===== config.mk =====
export PLATFORM = ihp-sg13g2
export DESIGN_NAME = vp_bbox_overlay
export DESIGN_NICKNAME = d
export VERILOG_FILES = /design/src/rtl/vp_bbox_overlay.sv
export SDC_FILE = /design/constraint.sdc
export NUM_CORES = 1
export LEC_CHECK = 0
export BUFFER_PORTS_ARGS = -buffer_cell sg13g2_buf_4
export CAP_MARGIN = 30
export CORE_ASPECT_RATIO = 0.7
export CORE_MARGIN = 20
export CORE_UTILIZATION = 25
export DETAILED_ROUTE_END_ITERATION = 7
export GPL_TIMING_DRIVEN = 1
export PLACE_DENSITY = 0.39
export SYNTH_ARGS = -nofsm -noshare
export SYNTH_HDL_FRONTEND = slang
export SYNTH_SLANG_ARGS = --single-unit

===== constraint.sdc =====
create_clock -name clk -period 1.8 [get_ports clk]
set_input_delay 0.09 -clock clk [delete_from_list [all_inputs] [get_ports clk]]
set_output_delay 0.09 -clock clk [all_outputs]
set_load 0.005 [all_outputs]

===== src/rtl/vp_bbox_overlay.sv =====
// Bounding-box overlay for the binary-mask video stream: accumulates the box of
// foreground pixels per frame, latches it on v_sync rise and outlines it on the next frame.
//
// state   | meaning
// --------+-----------------------------------------------------------------
// WAIT_VS | after reset: pass pixels through, wait for first v_sync rise
// ACTIVE  | accumulate foreground box, latch and restart on every v_sync rise
`timescale 1ns/1ps
module vp_bbox_overlay #(
    parameter int          COORD_W   = 11,
    parameter logic [23:0] BOX_COLOR = 24'hFF0000
) (
    input  logic               clk,
    input  logic               rst_n,
    input  logic               de_in,
    input  logic               h_sync_in,
    input  logic               v_sync_in,
    input  logic [23:0]        pixel_in,
    input  logic               overlay_en,
    output logic               de_out,
    output logic               h_sync_out,
    output logic               v_sync_out,
    output logic [23:0]        pixel_out,
    output logic [COORD_W-1:0] bbox_xmin,
    output logic [COORD_W-1:0] bbox_xmax,
    output logic [COORD_W-1:0] bbox_ymin,
    output logic [COORD_W-1:0] bbox_ymax,
    output logic               bbox_valid
);

    typedef enum logic {WAIT_VS, ACTIVE} state_t;

    localparam logic [COORD_W-1:0] C_MAX = '1;
    localparam logic [COORD_W-1:0] C_ONE = COORD_W'(1);

    state_t state, state_nxt;

    logic               de_d, vs_d;
    logic [COORD_W-1:0] x, y;
    logic [COORD_W-1:0] acc_xmin, acc_xmax, acc_ymin, acc_ymax;
    logic               acc_seen;

    logic               vs_rise, line_end, fg;
    logic               acc_clr, acc_upd, latch;
    logic [COORD_W-1:0] m_xmin, m_xmax, m_ymin, m_ymax;
    logic               m_seen;
    logic               on_vert, on_horz, draw;

    assign vs_rise  = v_sync_in & ~vs_d;
    assign line_end = de_d & ~de_in;
    assign fg       = de_in & pixel_in[7];

    // Accumulator values including the current pixel, so a foreground pixel on
    // the v_sync rise cycle still lands in the closing frame's box.
    assign m_xmin = (fg && x < acc_xmin) ? x : acc_xmin;
    assign m_xmax = (fg && x > acc_xmax) ? x : acc_xmax;
    assign m_ymin = (fg && y < acc_ymin) ? y : acc_ymin;
    assign m_ymax = (fg && y > acc_ymax) ? y : acc_ymax;
    assign m_seen = acc_seen | fg;

    always_ff @(posedge clk) begin
        if (!rst_n) begin
            state <= WAIT_VS;
        end else begin
            state <= state_nxt;
        end
    end

    always_comb begin
        state_nxt = state;
        acc_clr   = 1'b0;
        acc_upd   = 1'b0;
        latch     = 1'b0;
        case (state)
            WAIT_VS: begin
                if (vs_rise) begin
                    state_nxt = ACTIVE;
                    acc_clr   = 1'b1;
                end
            end
            ACTIVE: begin
                acc_upd = fg;
                if (vs_rise) begin
                    latch   = 1'b1;
                    acc_clr = 1'b1;
                end
            end
            default: state_nxt = WAIT_VS;
        endcase
    end

    always_ff @(posedge clk) begin
        if (!rst_n) begin
            de_d <= 1'b0;
            vs_d <= 1'b0;
            x    <= '0;
            y    <= '0;
        end else begin
            de_d <= de_in;
            vs_d <= v_sync_in;
            if (vs_rise) begin
                x <= '0;
                y <= '0;
            end else if (line_end) begin
                x <= '0;
                y <= (y == C_MAX) ? y : y + C_ONE;
            end else if (de_in) begin
                x <= (x == C_MAX) ? x : x + C_ONE;
            end
        end
    end

    always_ff @(posedge clk) begin
        if (!rst_n) begin
            acc_xmin <= C_MAX;
            acc_xmax <= '0;
            acc_ymin <= C_MAX;
            acc_ymax <= '0;
            acc_seen <= 1'b0;
        end else if (acc_clr) begin
            acc_xmin <= C_MAX;
            acc_xmax <= '0;
            acc_ymin <= C_MAX;
            acc_ymax <= '0;
            acc_seen <= 1'b0;
        end else if (acc_upd) begin
            acc_xmin <= m_xmin;
            acc_xmax <= m_xmax;
            acc_ymin <= m_ymin;
            acc_ymax <= m_ymax;
            acc_seen <= m_seen;
        end
    end

    always_ff @(posedge clk) begin
        if (!rst_n) begin
            bbox_xmin  <= '0;
            bbox_xmax  <= '0;
            bbox_ymin  <= '0;
            bbox_ymax  <= '0;
            bbox_valid <= 1'b0;
        end else if (latch) begin
            bbox_xmin  <= m_xmin;
            bbox_xmax  <= m_xmax;
            bbox_ymin  <= m_ymin;
            bbox_ymax  <= m_ymax;
            bbox_valid <= m_seen;
        end
    end

    assign on_vert = (x == bbox_xmin || x == bbox_xmax) && y >= bbox_ymin && y <= bbox_ymax;
    assign on_horz = (y == bbox_ymin || y == bbox_ymax) && x >= bbox_xmin && x <= bbox_xmax;
    assign draw    = overlay_en & bbox_valid & de_in & (on_vert | on_horz);

    always_ff @(posedge clk) begin
        if (!rst_n) begin
            de_out     <= 1'b0;
            h_sync_out <= 1'b0;
            v_sync_out <= 1'b0;
            pixel_out  <= '0;
        end else begin
            de_out     <= de_in;
            h_sync_out <= h_sync_in;
            v_sync_out <= v_sync_in;
            pixel_out  <= draw ? BOX_COLOR : pixel_in;
        end
    end

endmodule


==> key figures, run 1 <==
Outcome
  • Status: complete, but fails checks
  • Violated checks: fanout limit

Yosys
  • Post-synthesis mux area share: roughly 3.6%
  • Xor/xnor share of the synthesized area: about 3.8%
  • Simple-gate share of the synthesized area: between 20% and 30%
  • Syn Area/Cell: about 15 µm²
  • Mapped cell area: ~17,000 µm²
  • Post-Syn Instances: between 1k and 1.5k
  • Library cells used by synthesis: 35
  • Ys Warns: 1
  • Complex-gate fraction of the synthesized area: approximately 13%
  • Synthesized flop and latch total: 140
  • Sequential share of the synthesized area: between 40% and 50%
  • Combinational family with the most area after synthesis: simple AND/OR/NAND/NOR gates

Global route
  • Initial antenna violation count: 0
  • Total track usage: under 10%
  • First-pass GRT wire length: about 70,000 µm
  • Vias in the first global route: 9,520
  • Largest net degree at the start of global routing: 17
  • Total gr overflow: 0

Setup path
  • Critical Path Slowest Stage Cell: and4_2
  • Register-to-Register Path Depth: 9
  • Worst Setup Path Type: reg -> reg
  • Worst-path fanout max: 5
  • CP dominant cell by count: a221oi_1
  • CP endpoint kind: flop
  • Worst R2R Setup Slack: around 0.12 ns
  • Crit-path cells: or2_1 > a221oi_1 > nand4_1 > buf_2 > mux2_1 > a221oi_1 > and4_2 > buf_1 > nor3_1
  • Worst flop-to-flop path endpoint: pixel_out[3]
  • Required @ worst endpoint: between 1.5 and 2 ns
  • Max incr delay on CP: roughly 0.28 ns
  • RR Startpoint: bbox_ymax[5]
  • Crit path buffers/inverters: 2
  • Cell family with most CP delay: simple AND/OR/NAND/NOR gates
  • Startpoint type of the worst setup path: flop
  • WP data arrival: approximately 1.9 ns

Power
  • Power density cells: between 400 and 500 nW/µm²
  • Pwr Total: between 0.01 and 0.015 W
  • Static Leak: ~2800 nW
  • Sw power: ~0.0019 W
  • Sw Share: roughly 18%
  • Sequential share of power: about two fifths
  • Peak supply drop: 12,600 µV
  • Internal Pwr Total: 0.00856 W
  • Clock power share: 51.8%
  • Comb pwr share: under 10%

Layout
  • Final nets: 1,571
  • Final instance area: 22,600 µm²
  • Antenna diode count: 0
  • Highest-count cells in the layout ignoring fill and taps: buf_1, tiehi, dfrbpq_1, buf_4, o21ai_1
  • Commonest non-fill, non-tap cell in the layout: buf_1
  • Area Overhead vs Synth: 34.2%
  • Share of cells above drive strength 1: around 15%

Timing
  • Setup ws final: approximately 0.12 ns
  • Setup-failing EPs final: 0
  • Final Slew Violations: 0
  • Max Freq: a little under 600 MHz
  • Setup TNS: 0 ns
  • Relative slew slack: 87.2%
  • Hold Vio Cnt, Final: 0
  • Tmin final: between 1.5 and 2 ns
  • Worst Skew: between 0.007 and 0.008 ns
  • Slew @ Worst Pin: 0.320 ns
  • Tcrit/Tclk final: between 90% and 100%
  • Max-fanout violation count: 1
  • WHS: 0.274 ns

Floorplan
  • Core Footprint: about 66,000 µm²
  • Die width: between 300 and 400 µm
  • Die ar.: ~90,000 µm²
  • IO Count: 102
  • Row cnt: 56
  • # Taps: 0
  • Die Y: approximately 260 µm
  • Starting density of the core: between 20% and 30%

CTS
  • Clock Sinks: 140
  • CTS tree: done
  • Clock root buffer: buf_16
  • Worst-Skew Late Latency: approximately 0.3 ns
  • Worst-path clk slew: approximately 0.02 ns
  • Max H-tree Level: 5
  • Maximum clock path buffer count: 3
  • CTS buffer count: 49

Route
  • Via-to-Cell Ratio: roughly 5.6
  • Drt pass-1 iters: 4
  • DRT iter0 DRCs: between 300 and 400
  • WL final: roughly 46,000 µm
  • DRC: 0
  • Vias after detailed routing: a little under 9k
  • ANT nets after route: 0
  • Avg WL per Cell: 29.4 µm

Placed design
  • Area post-placement: 19,700 µm²
  • Post-DP HPWL: around 37,000 µm
  • IO Port Bufs: roughly 100
  • Final GP Congestion: 0.472
  • Post-place setup slack: -0.0611 ns

Min path
  • HP Class: in -> reg
  • Hold Crit Endpoint: pixel_out[1]
  • Hold Path Origin: overlay_en
  • Worst hold stages: 4

Job
  • Max-capacitance violation count: 0
-- cell usage after synthesis (all sizes together) --
cell type  instances  area share, %
mux2              33            3.6
a221oi            30            2.6
inv               40            1.3
nor2b             61            3.3
buf              106            7.5
or2                5           0.29
or3               12           0.90
and3               7           0.53
nand2             90            3.9
nor4              36            2.3
xor2              22            1.9
a21o              11           0.83
or4                2           0.17
a22oi             18            1.2
nand3b             6           0.45
nand3             32            1.7
a21oi             68            3.7
o21ai             96            5.2
xnor2             22            1.9
nand4             28            1.8
dfrbpq           140             41
and2              42            2.3
and4               7           0.60
tiehi              1          0.043
nor2              74            3.2
nand2b            86            4.6
nor3              59            3.6
-- cell families after synthesis --
logic type             count (synthesis)
buffers and inverters                146
XOR/XNOR                              44
AO/OA/AOI/OAI                        223
AND/OR/NAND/NOR                      547
multiplexers                          33
flip-flops                           140
other                                  1
-- routing by layer --
metal,GRT usage (%),wire length [µm],vias to the layer above
Metal1,-,-,4715
Metal2,12.4,19000,3992
Metal3,14.1,26300,55
Metal4,0.0427,349,0
Metal5,0,0,-
-- state kept, by name, indices dropped and copies added, names as in the netlist --
name	cells
acc_xmax	11
y	11
bbox_ymin	11
bbox_valid	1
acc_xmin	11
bbox_xmin	11
x	11
bbox_xmax	11
acc_ymin	11
de_out	1
pixel_out	24
state	1
acc_ymax	11
h_sync_out	1
acc_seen	1
v_sync_out	1
bbox_ymax	11
-- worst max path at each step --
stage | from | end | slack [ns] | depth (start not counted)
floorplan | y[8] | pixel_out[14] | 0.32 | 10
global placement | x[1] | bbox_xmax[3] | -0.04 | 10
detailed placement | x[0] | pixel_out[13] | -0.06 | 9
CTS | y[2] | bbox_ymin[7] | 0.02 | 10
global route | x[2] | pixel_out[12] | -0.002 | 9
finish | bbox_ymax[5] | pixel_out[3] | 0.12 | 9
-- stage by stage --
step,std cells,utilization (%)
6_report,1551,34.5
5_1_grt,1551,34.5
4_1_cts,1546,34.2
3_5_place_dp,1455,30.0
3_3_place_gp,1455,30.0
2_1_floorplan,1273,-
-- area by class of cell --
type / instances / area [µm²]
flip-flops and latches: 140 / 6870
fillers: 4374 / 43000
clock buffers: 49 / 2220
multi-input cells: 847 / 8560
clock inverters: 12 / 65.3
repair buffers: 323 / 3650
tie cells: 140 / 1020
inverters: 40 / 230
-- worst register-to-register path: cells and delay by family, from the launching register on --
family	cells	stage delay, ns
AND/OR/NAND/NOR	4	0.62
AO/OA/AOI/OAI	2	0.41
buffers and inverters	2	0.22
flip-flops	1	0.19
multiplexers	1	0.13
-- what timing repair did --
item | 4_1_cts | 5_1_grt
hold buffers | 28 | 0
pin swaps | 1 | 8
endpoints found under the setup margin | 13 | 87
setup buffers | 2 | 5
resized for setup | 2 | 30
endpoints found under the hold margin | 28 | 0
gates cloned | 0 | 0
-- power groups by stage --
| stage | Sequential [W] | Combinational, W | Clock (W) |
|---|---|---|---|
| detailed placement | 0.00435 | 0.000647 | 0 |
| CTS | 0.00433 | 0.000688 | 0.00546 |
| global placement | 0.00435 | 0.000652 | 0 |
| floorplan | 0.00433 | 0.000349 | 0 |
| global route | 0.00434 | 0.000770 | 0.00563 |
| finish | 0.00433 | 0.000689 | 0.00540 |
(Power assumes the default switching activity.)
==> run 2: changes to the inputs <==
--- a/config.mk
+++ b/config.mk
@@ -13,6 +13,7 @@
 export DETAILED_ROUTE_END_ITERATION = 7
 export GPL_TIMING_DRIVEN = 1
 export PLACE_DENSITY = 0.39
+export RECOVER_POWER = 50
 export SYNTH_ARGS = -nofsm -noshare
 export SYNTH_HDL_FRONTEND = slang
 export SYNTH_SLANG_ARGS = --single-unit
==> run 2 against run 1 <==
  * The flow still finishes with violations (fanout limit)
  * Register-to-register slack lost 0.02 ns
  * Sequential power is essentially flat
  * Non-clock buffer count is the same
  * Setup slack worse by 0.020 ns
  * Global-route usage stayed put
  * Cell count unchanged
  * Largest cell class unchanged
  * Largest power group unchanged
==> key figures, run 2 (synthesized netlist as in run 1, its figures left out) <==
Placed design
  • Post-DP HPWL: 37,400 µm (unchanged)
  • Post-place setup slack: -0.0611 ns (unchanged)
  • IO Port Bufs: 101 (unchanged)
  • Final GP Congestion: 0.472 (unchanged)

Floorplan
  • Row cnt: 56 (unchanged)
  • Die width: 350 µm (unchanged)
  • Starting density of the core: 25.7% (unchanged)
  • IO Count: 102 (unchanged)
  • Die ar.: 90,100 µm² (unchanged)
  • # Taps: 0 (unchanged)
  • Core Footprint: 65,600 µm² (unchanged)
  • Die Y: 257 µm (unchanged)

Power
  • Static Leak: 2810 nW (-0.30%)
  • Pwr Total: 0.0104 W (-0.26%)
  • Power density cells: 461 nW/µm² (+0.25%)
  • Peak supply drop: 12,700 µV (+0.35%)

Layout
  • Number of flip-flops in the largest register: 24 (unchanged)
  • Final nets: 1,571 (unchanged)
  • Commonest non-fill, non-tap cell in the layout: buf_1
  • Share of cells above drive strength 1: 10.4% (-5.0 points)
  • Antenna diode count: 0 (unchanged)
  • Area Overhead vs Synth: 33.5%
  • Highest-count cells in the layout ignoring fill and taps: buf_1, tiehi, dfrbpq_1, o21ai_1, nand2_1
  • Biggest register: pixel_out

CTS
  • Maximum clock path buffer count: 3 (unchanged)
  • Clock Sinks: 140 (unchanged)
  • CTS buffer count: 49 (unchanged)
  • Worst-Skew Late Latency: 0.30 ns (about the same)
  • Max H-tree Level: 5 (unchanged)
  • Clock root buffer: buf_16
  • Worst-path clk slew: 0.02 ns (about the same)
  • CTS tree: done

Global route
  • Largest net degree at the start of global routing: 17 (unchanged)
  • First-pass GRT wire length: 68,100 µm (unchanged)
  • Vias in the first global route: 9,520 (unchanged)
  • Initial antenna violation count: 0 (unchanged)
  • Total track usage: 6.71% (unchanged)
  • Total gr overflow: 0 (unchanged)

Timing
  • Max-fanout violation count: 1 (unchanged)
  • Relative slew slack: 87.6% (+0.34 points)
  • Setup-failing EPs final: 0 (unchanged)
  • Worst Skew: 0.00860 ns (+0.00156 ns)
  • Setup ws final: 0.0968 ns (-0.0195 ns)
  • Max Freq: 587 MHz (-1.1%)
  • Tmin final: 1.70 ns (+0.0195 ns)
  • Final Slew Violations: 0 (unchanged)
  • Tcrit/Tclk final: 94.6% (+1.1 points)
  • Slew @ Worst Pin: 0.311 ns (-0.00865 ns)
  • Hold Vio Cnt, Final: 0 (unchanged)
  • Setup TNS: 0 ns (unchanged)

Setup path
  • Worst Setup Path Type: reg -> reg
  • Startpoint type of the worst setup path: flop
  • Required @ worst endpoint: 1.98 ns (about the same)
  • WP data arrival: 1.88 ns (+0.02 ns)
  • CP endpoint kind: flop
  • Worst-path fanout max: 5 (unchanged)

Route
  • DRT iter0 DRCs: 315 (-8.4%)
  • DRC: 0 (unchanged)
  • Vias after detailed routing: 8,790 (+0.32%)
  • Avg WL per Cell: 29.5 µm (+0.33%)
  • WL final: 45,800 µm (+0.33%)
  • ANT nets after route: 0 (unchanged)
  • Via-to-Cell Ratio: 5.67 (+0.32%)
  • Drt pass-1 iters: 4 (unchanged)

Outcome
  • Violated checks: fanout limit
  • Status: complete, but fails checks

Min path
  • HP Class: in -> reg

Job
  • Max-capacitance violation count: 0 (unchanged)
run 2: per-stage QoR:
stage / hold slack [ns] / utilization, % / cell area (µm²) / instances
after floorplan: 0.177 / - / 17900 / 1273
after global placement: 0.246 / 30.0 / 19700 / 1455
after detailed placement: 0.249 / 30.0 / 19700 / 1455
after CTS: 0.254 / 34.2 / 22400 / 1546
after global routing: 0.280 / 34.3 / 22500 / 1551
final: 0.274 / 34.3 / 22500 / 1551
run 2: layout make-up:
| cell class | instances | area, µm² |
|---|---|---|
| multi-input cells | 847 | 8560 |
| flip-flops and latches | 140 | 6870 |
| clock buffers | 49 | 2220 |
| tie cells | 140 | 1020 |
| fillers | 4392 | 43100 |
| clock inverters | 12 | 65.3 |
| inverters | 40 | 230 |
| repair buffers | 323 | 3540 |
run 2: worst max-delay path: stages (launching register included):
cell      delay (ns)
dfrbpq_1        0.19
or2_1           0.11
a221oi_1        0.17
nand4_1         0.18
buf_2           0.11
mux2_1          0.13
a221oi_1        0.26
and4_2          0.29
buf_1           0.11
nor3_1          0.05
run 2: worst paths after layout:
kind / startpoint / to / cells past startpoint / slack (ns)
setup / recovery: y[5] / pixel_out[3] / 9 / 0.1
hold / removal: overlay_en / pixel_out[1] / 4 / 0.27
setup reg to reg: y[5] / pixel_out[3] / 9 / 0.1
hold reg to reg: bbox_valid / bbox_valid / 2 / 0.32
run 2: where the power goes:
part	switching [W]	total [W]	internal, W
clock network	0.00144	0.00540	0.00396
registers	0.0000547	0.00432	0.00427
logic	0.000355	0.000668	0.000312
run 2: timing repair:
item	4_1_cts	5_1_grt
setup endpoints to repair	13	87
setup buffers	2	5
gates resized for setup	2	30
pin swaps	1	8
hold buffers	28	0
endpoints found under the hold margin	28	0
run 2: layer usage:
metal	share of wire [%]	track usage, %	up-vias	routed length [µm]
Metal3	57	14.1	65	26200
Metal5	0	0	-	0
Metal2	42	12.4	4009	19300
Metal1	-	-	4716	-
Metal4	0.54	0.0427	0	247
==> run 3: changes to the inputs <==
==> constraint.sdc (replaced) <==
create_clock -name clk -period 1.6 [get_ports clk]
set_input_delay 0.08 -clock clk [delete_from_list [all_inputs] [get_ports clk]]
set_output_delay 0.08 -clock clk [all_outputs]
set_load 0.005 [all_outputs]
==> run 3 against run 2 <==
  * The run ends with fanout limit, setup timing unresolved
  * Setup slack lost 0.13 ns
  * Design area rose by 8.1%
  * Critical path type unchanged
  * Combinational power increased by 27%
  * Global-route usage up 0.24 points
  * First-iteration DRC count fell by 3.8%
==> key figures, run 3 (synthesized netlist as in run 1, its figures left out) <==
Layout
  • Final core utilization: 37.1% (+2.8 points)
  • Final nets: 1,696 (+8.0%)
  • Area of the multi-input gates: 8920 µm² (+4.1%)
  • Share of cells above drive strength 1: 17.2% (+6.8 points)
  • Fill count: 4,294 (-2.2%)
  • Commonest non-fill, non-tap cell in the layout: buf_1
  • Highest-count cells in the layout ignoring fill and taps: buf_1, tiehi, dfrbpq_1, o21ai_1, nand2_1
  • Biggest register: pixel_out
  • Final instance area: 24,300 µm² (+8.1%)
  • Reg area: 6890 µm² (+0.26%)
  • Antenna diode count: 0 (unchanged)
  • Area Overhead vs Synth: 44.3%
  • Number of flip-flops in the largest register: 24 (unchanged)

Global route
  • Initial antenna violation count: 0 (unchanged)
  • Total gr overflow: 0 (unchanged)
  • Vias in the first global route: 10.0k (+5.3%)
  • Largest net degree at the start of global routing: 17 (unchanged)
  • First-pass GRT wire length: 71,000 µm (+4.3%)
  • Total track usage: 6.95% (+0.24 points)

Floorplan
  • Core Footprint: 65,600 µm² (unchanged)
  • Die ar.: 90,100 µm² (unchanged)
  • Die Y: 257 µm (unchanged)
  • Row cnt: 56 (unchanged)
  • Die width: 350 µm (unchanged)
  • IO Count: 102 (unchanged)
  • Starting density of the core: 25.7% (unchanged)
  • # Taps: 0 (unchanged)

Min path
  • HP Class: in -> reg
  • Hold Crit Endpoint: pixel_out[0]
  • Worst hold stages: 4 (unchanged)
  • Hold Path Origin: overlay_en

Job
  • Max-capacitance violation count: 0 (unchanged)

Power
  • Static Leak: 2730 nW (-2.9%)
  • Sw power: 0.00214 W (+16%)
  • Clock power share: 51.7% (-0.3 points)
  • Internal Pwr Total: 0.00966 W (+13%)
  • Power density cells: 485 nW/µm² (+5.2%)
  • Sequential share of power: 41.1% (-0.5 points)
  • Sw Share: 18.1% (+0.35 points)
  • Peak supply drop: 34,700 µV (+170%)
  • Comb pwr share: 7.2% (+0.8 points)

Placed design
  • Final GP Congestion: 0.472 (about the same)
  • Post-DP HPWL: 39,100 µm (+4.5%)
  • IO Port Bufs: 101 (unchanged)
  • Area post-placement: 20,800 µm² (+5.6%)

CTS
  • Worst-path clk slew: 0.02 ns (about the same)
  • Maximum clock path buffer count: 3 (unchanged)
  • Clock Sinks: 140 (unchanged)
  • Clock root buffer: buf_16
  • CTS tree: done
  • Worst-Skew Late Latency: 0.30 ns (about the same)
  • Max H-tree Level: 5 (unchanged)
  • CTS buffer count: 49 (unchanged)

Route
  • DRC: 0 (unchanged)
  • Vias after detailed routing: 9,279 (+5.6%)
  • ANT nets after route: 0 (unchanged)
  • Via-to-Cell Ratio: 5.54 (-2.3%)
  • Drt pass-1 iters: 6 (+2)
  • DRT iter0 DRCs: 303 (-3.8%)
  • Avg WL per Cell: 28.7 µm (-2.6%)
  • WL final: 48,200 µm (+5.3%)

Outcome
  • Status: complete, but fails checks
  • Violated checks: fanout limit, setup timing

Setup path
  • RR Startpoint: y[5]
  • Startpoint type of the worst setup path: flop
  • CP endpoint kind: flop
  • Worst-path fanout max: 8 (+3)
  • Worst R2R Setup Slack: -0.03 ns (-0.13 ns)
  • Register-to-Register Path Depth: 9 (unchanged)
  • WP data arrival: 1.81 ns (-0.07 ns)
  • Worst flop-to-flop path endpoint: pixel_out[10]
  • Required @ worst endpoint: 1.78 ns (-0.20 ns)
  • Worst Setup Path Type: reg -> reg

Timing
  • Setup-failing EPs final: 17 (+17)
  • Setup ws final: -0.0316 ns (-0.128 ns)
  • Slew @ Worst Pin: 0.369 ns (+0.0573 ns)
  • Tmin final: 1.63 ns (-0.0716 ns)
  • Final Slew Violations: 0 (unchanged)
  • Worst Skew: 0.0136 ns (+0.00498 ns)
  • Hold Vio Cnt, Final: 0 (unchanged)
  • Tcrit/Tclk final: 102% (+7.4 points)
  • Max-fanout violation count: 1 (unchanged)
  • Relative slew slack: 85.3% (-2.3 points)
  • RSZ-0062 raised after global routing: yes
  • Max Freq: 613 MHz (+4.4%)
==> run 3: cell count changes in the layout (fill, tap and decap cells not counted), moves of 18 or more <==
cell / previous run / this run
buf_4: 43 / 68
buf_8: 7 / 30
a21oi_1: 67 / 49
buf_1: 159 / 229
buf_2: 26 / 45
a21oi_2: 1 / 19
==> run 3: area by class of cell <==
type / count / share of cell area, %
inverters: 40 / 0.984
flip-flops and latches: 140 / 28.3
repair buffers: 448 / 20.5
clock buffers: 49 / 9.14
clock inverters: 12 / 0.268
tie cells: 140 / 4.18
multi-input cells: 847 / 36.7
==> run 3: worst max-delay path by stage <==
stage	start	to	slack [ns]	depth (start not counted)
2_1_floorplan	y[8]	pixel_out[14]	0.12	10
3_3_place_gp	y[2]	pixel_out[13]	-0.20	8
3_5_place_dp	y[2]	pixel_out[5]	-0.22	8
4_1_cts	y[5]	pixel_out[7]	-0.06	9
5_1_grt	y[5]	pixel_out[7]	-0.19	9
6_report	y[5]	pixel_out[10]	-0.03	9
==> run 3: power groups by stage <==
stage | clock network, W | logic (W) | registers [W]
after global placement | 0 | 0.000791 | 0.00488
after floorplan | 0 | 0.000393 | 0.00487
after CTS | 0.00618 | 0.000848 | 0.00485
final | 0.00611 | 0.000850 | 0.00485
after global routing | 0.00636 | 0.000945 | 0.00486
after detailed placement | 0 | 0.000787 | 0.00488
==> run 3: layer usage <==
layer   vias up  GRT usage (%)  routed length (µm)
Metal5        -              0                   0
Metal4        0              0                 440
Metal3       77           14.7               27700
Metal2     4241           12.8               20100
Metal1     4961              -                   -
==> run 3: stage by stage <==
stage                     total power, W  TNS [ns]  setup slack, ns  cells  hold slack (ns)
after global placement           0.00567     -6.16           -0.198   1573            0.236
after floorplan                  0.00527         0            0.120   1273            0.167
after CTS                         0.0119    -0.712          -0.0616   1666            0.267
after detailed placement         0.00567     -6.35           -0.216   1573            0.236
after global routing              0.0122     -6.82           -0.192   1676            0.290
final                             0.0118    -0.342          -0.0316   1676            0.321
==> run 3: critical path, stage by stage (launching register included) <==
cell and delay (ns):
dfrbpq_2 0.19, buf_2 0.13, xor2_1 0.12, nor4_1 0.21
nand3_1 0.18, buf_4 0.12, a221oi_1 0.16, and3_2 0.25
buf_8 0.12, nor3_2 0.04
==> run 3: timing repair <==
item                                   CTS  global route
setup buffers                            4            12
pin swaps                               23            63
setup endpoints to repair               91           108
hold buffers                            28             0
endpoints found under the hold margin   28             0
gates resized for setup                 24           103
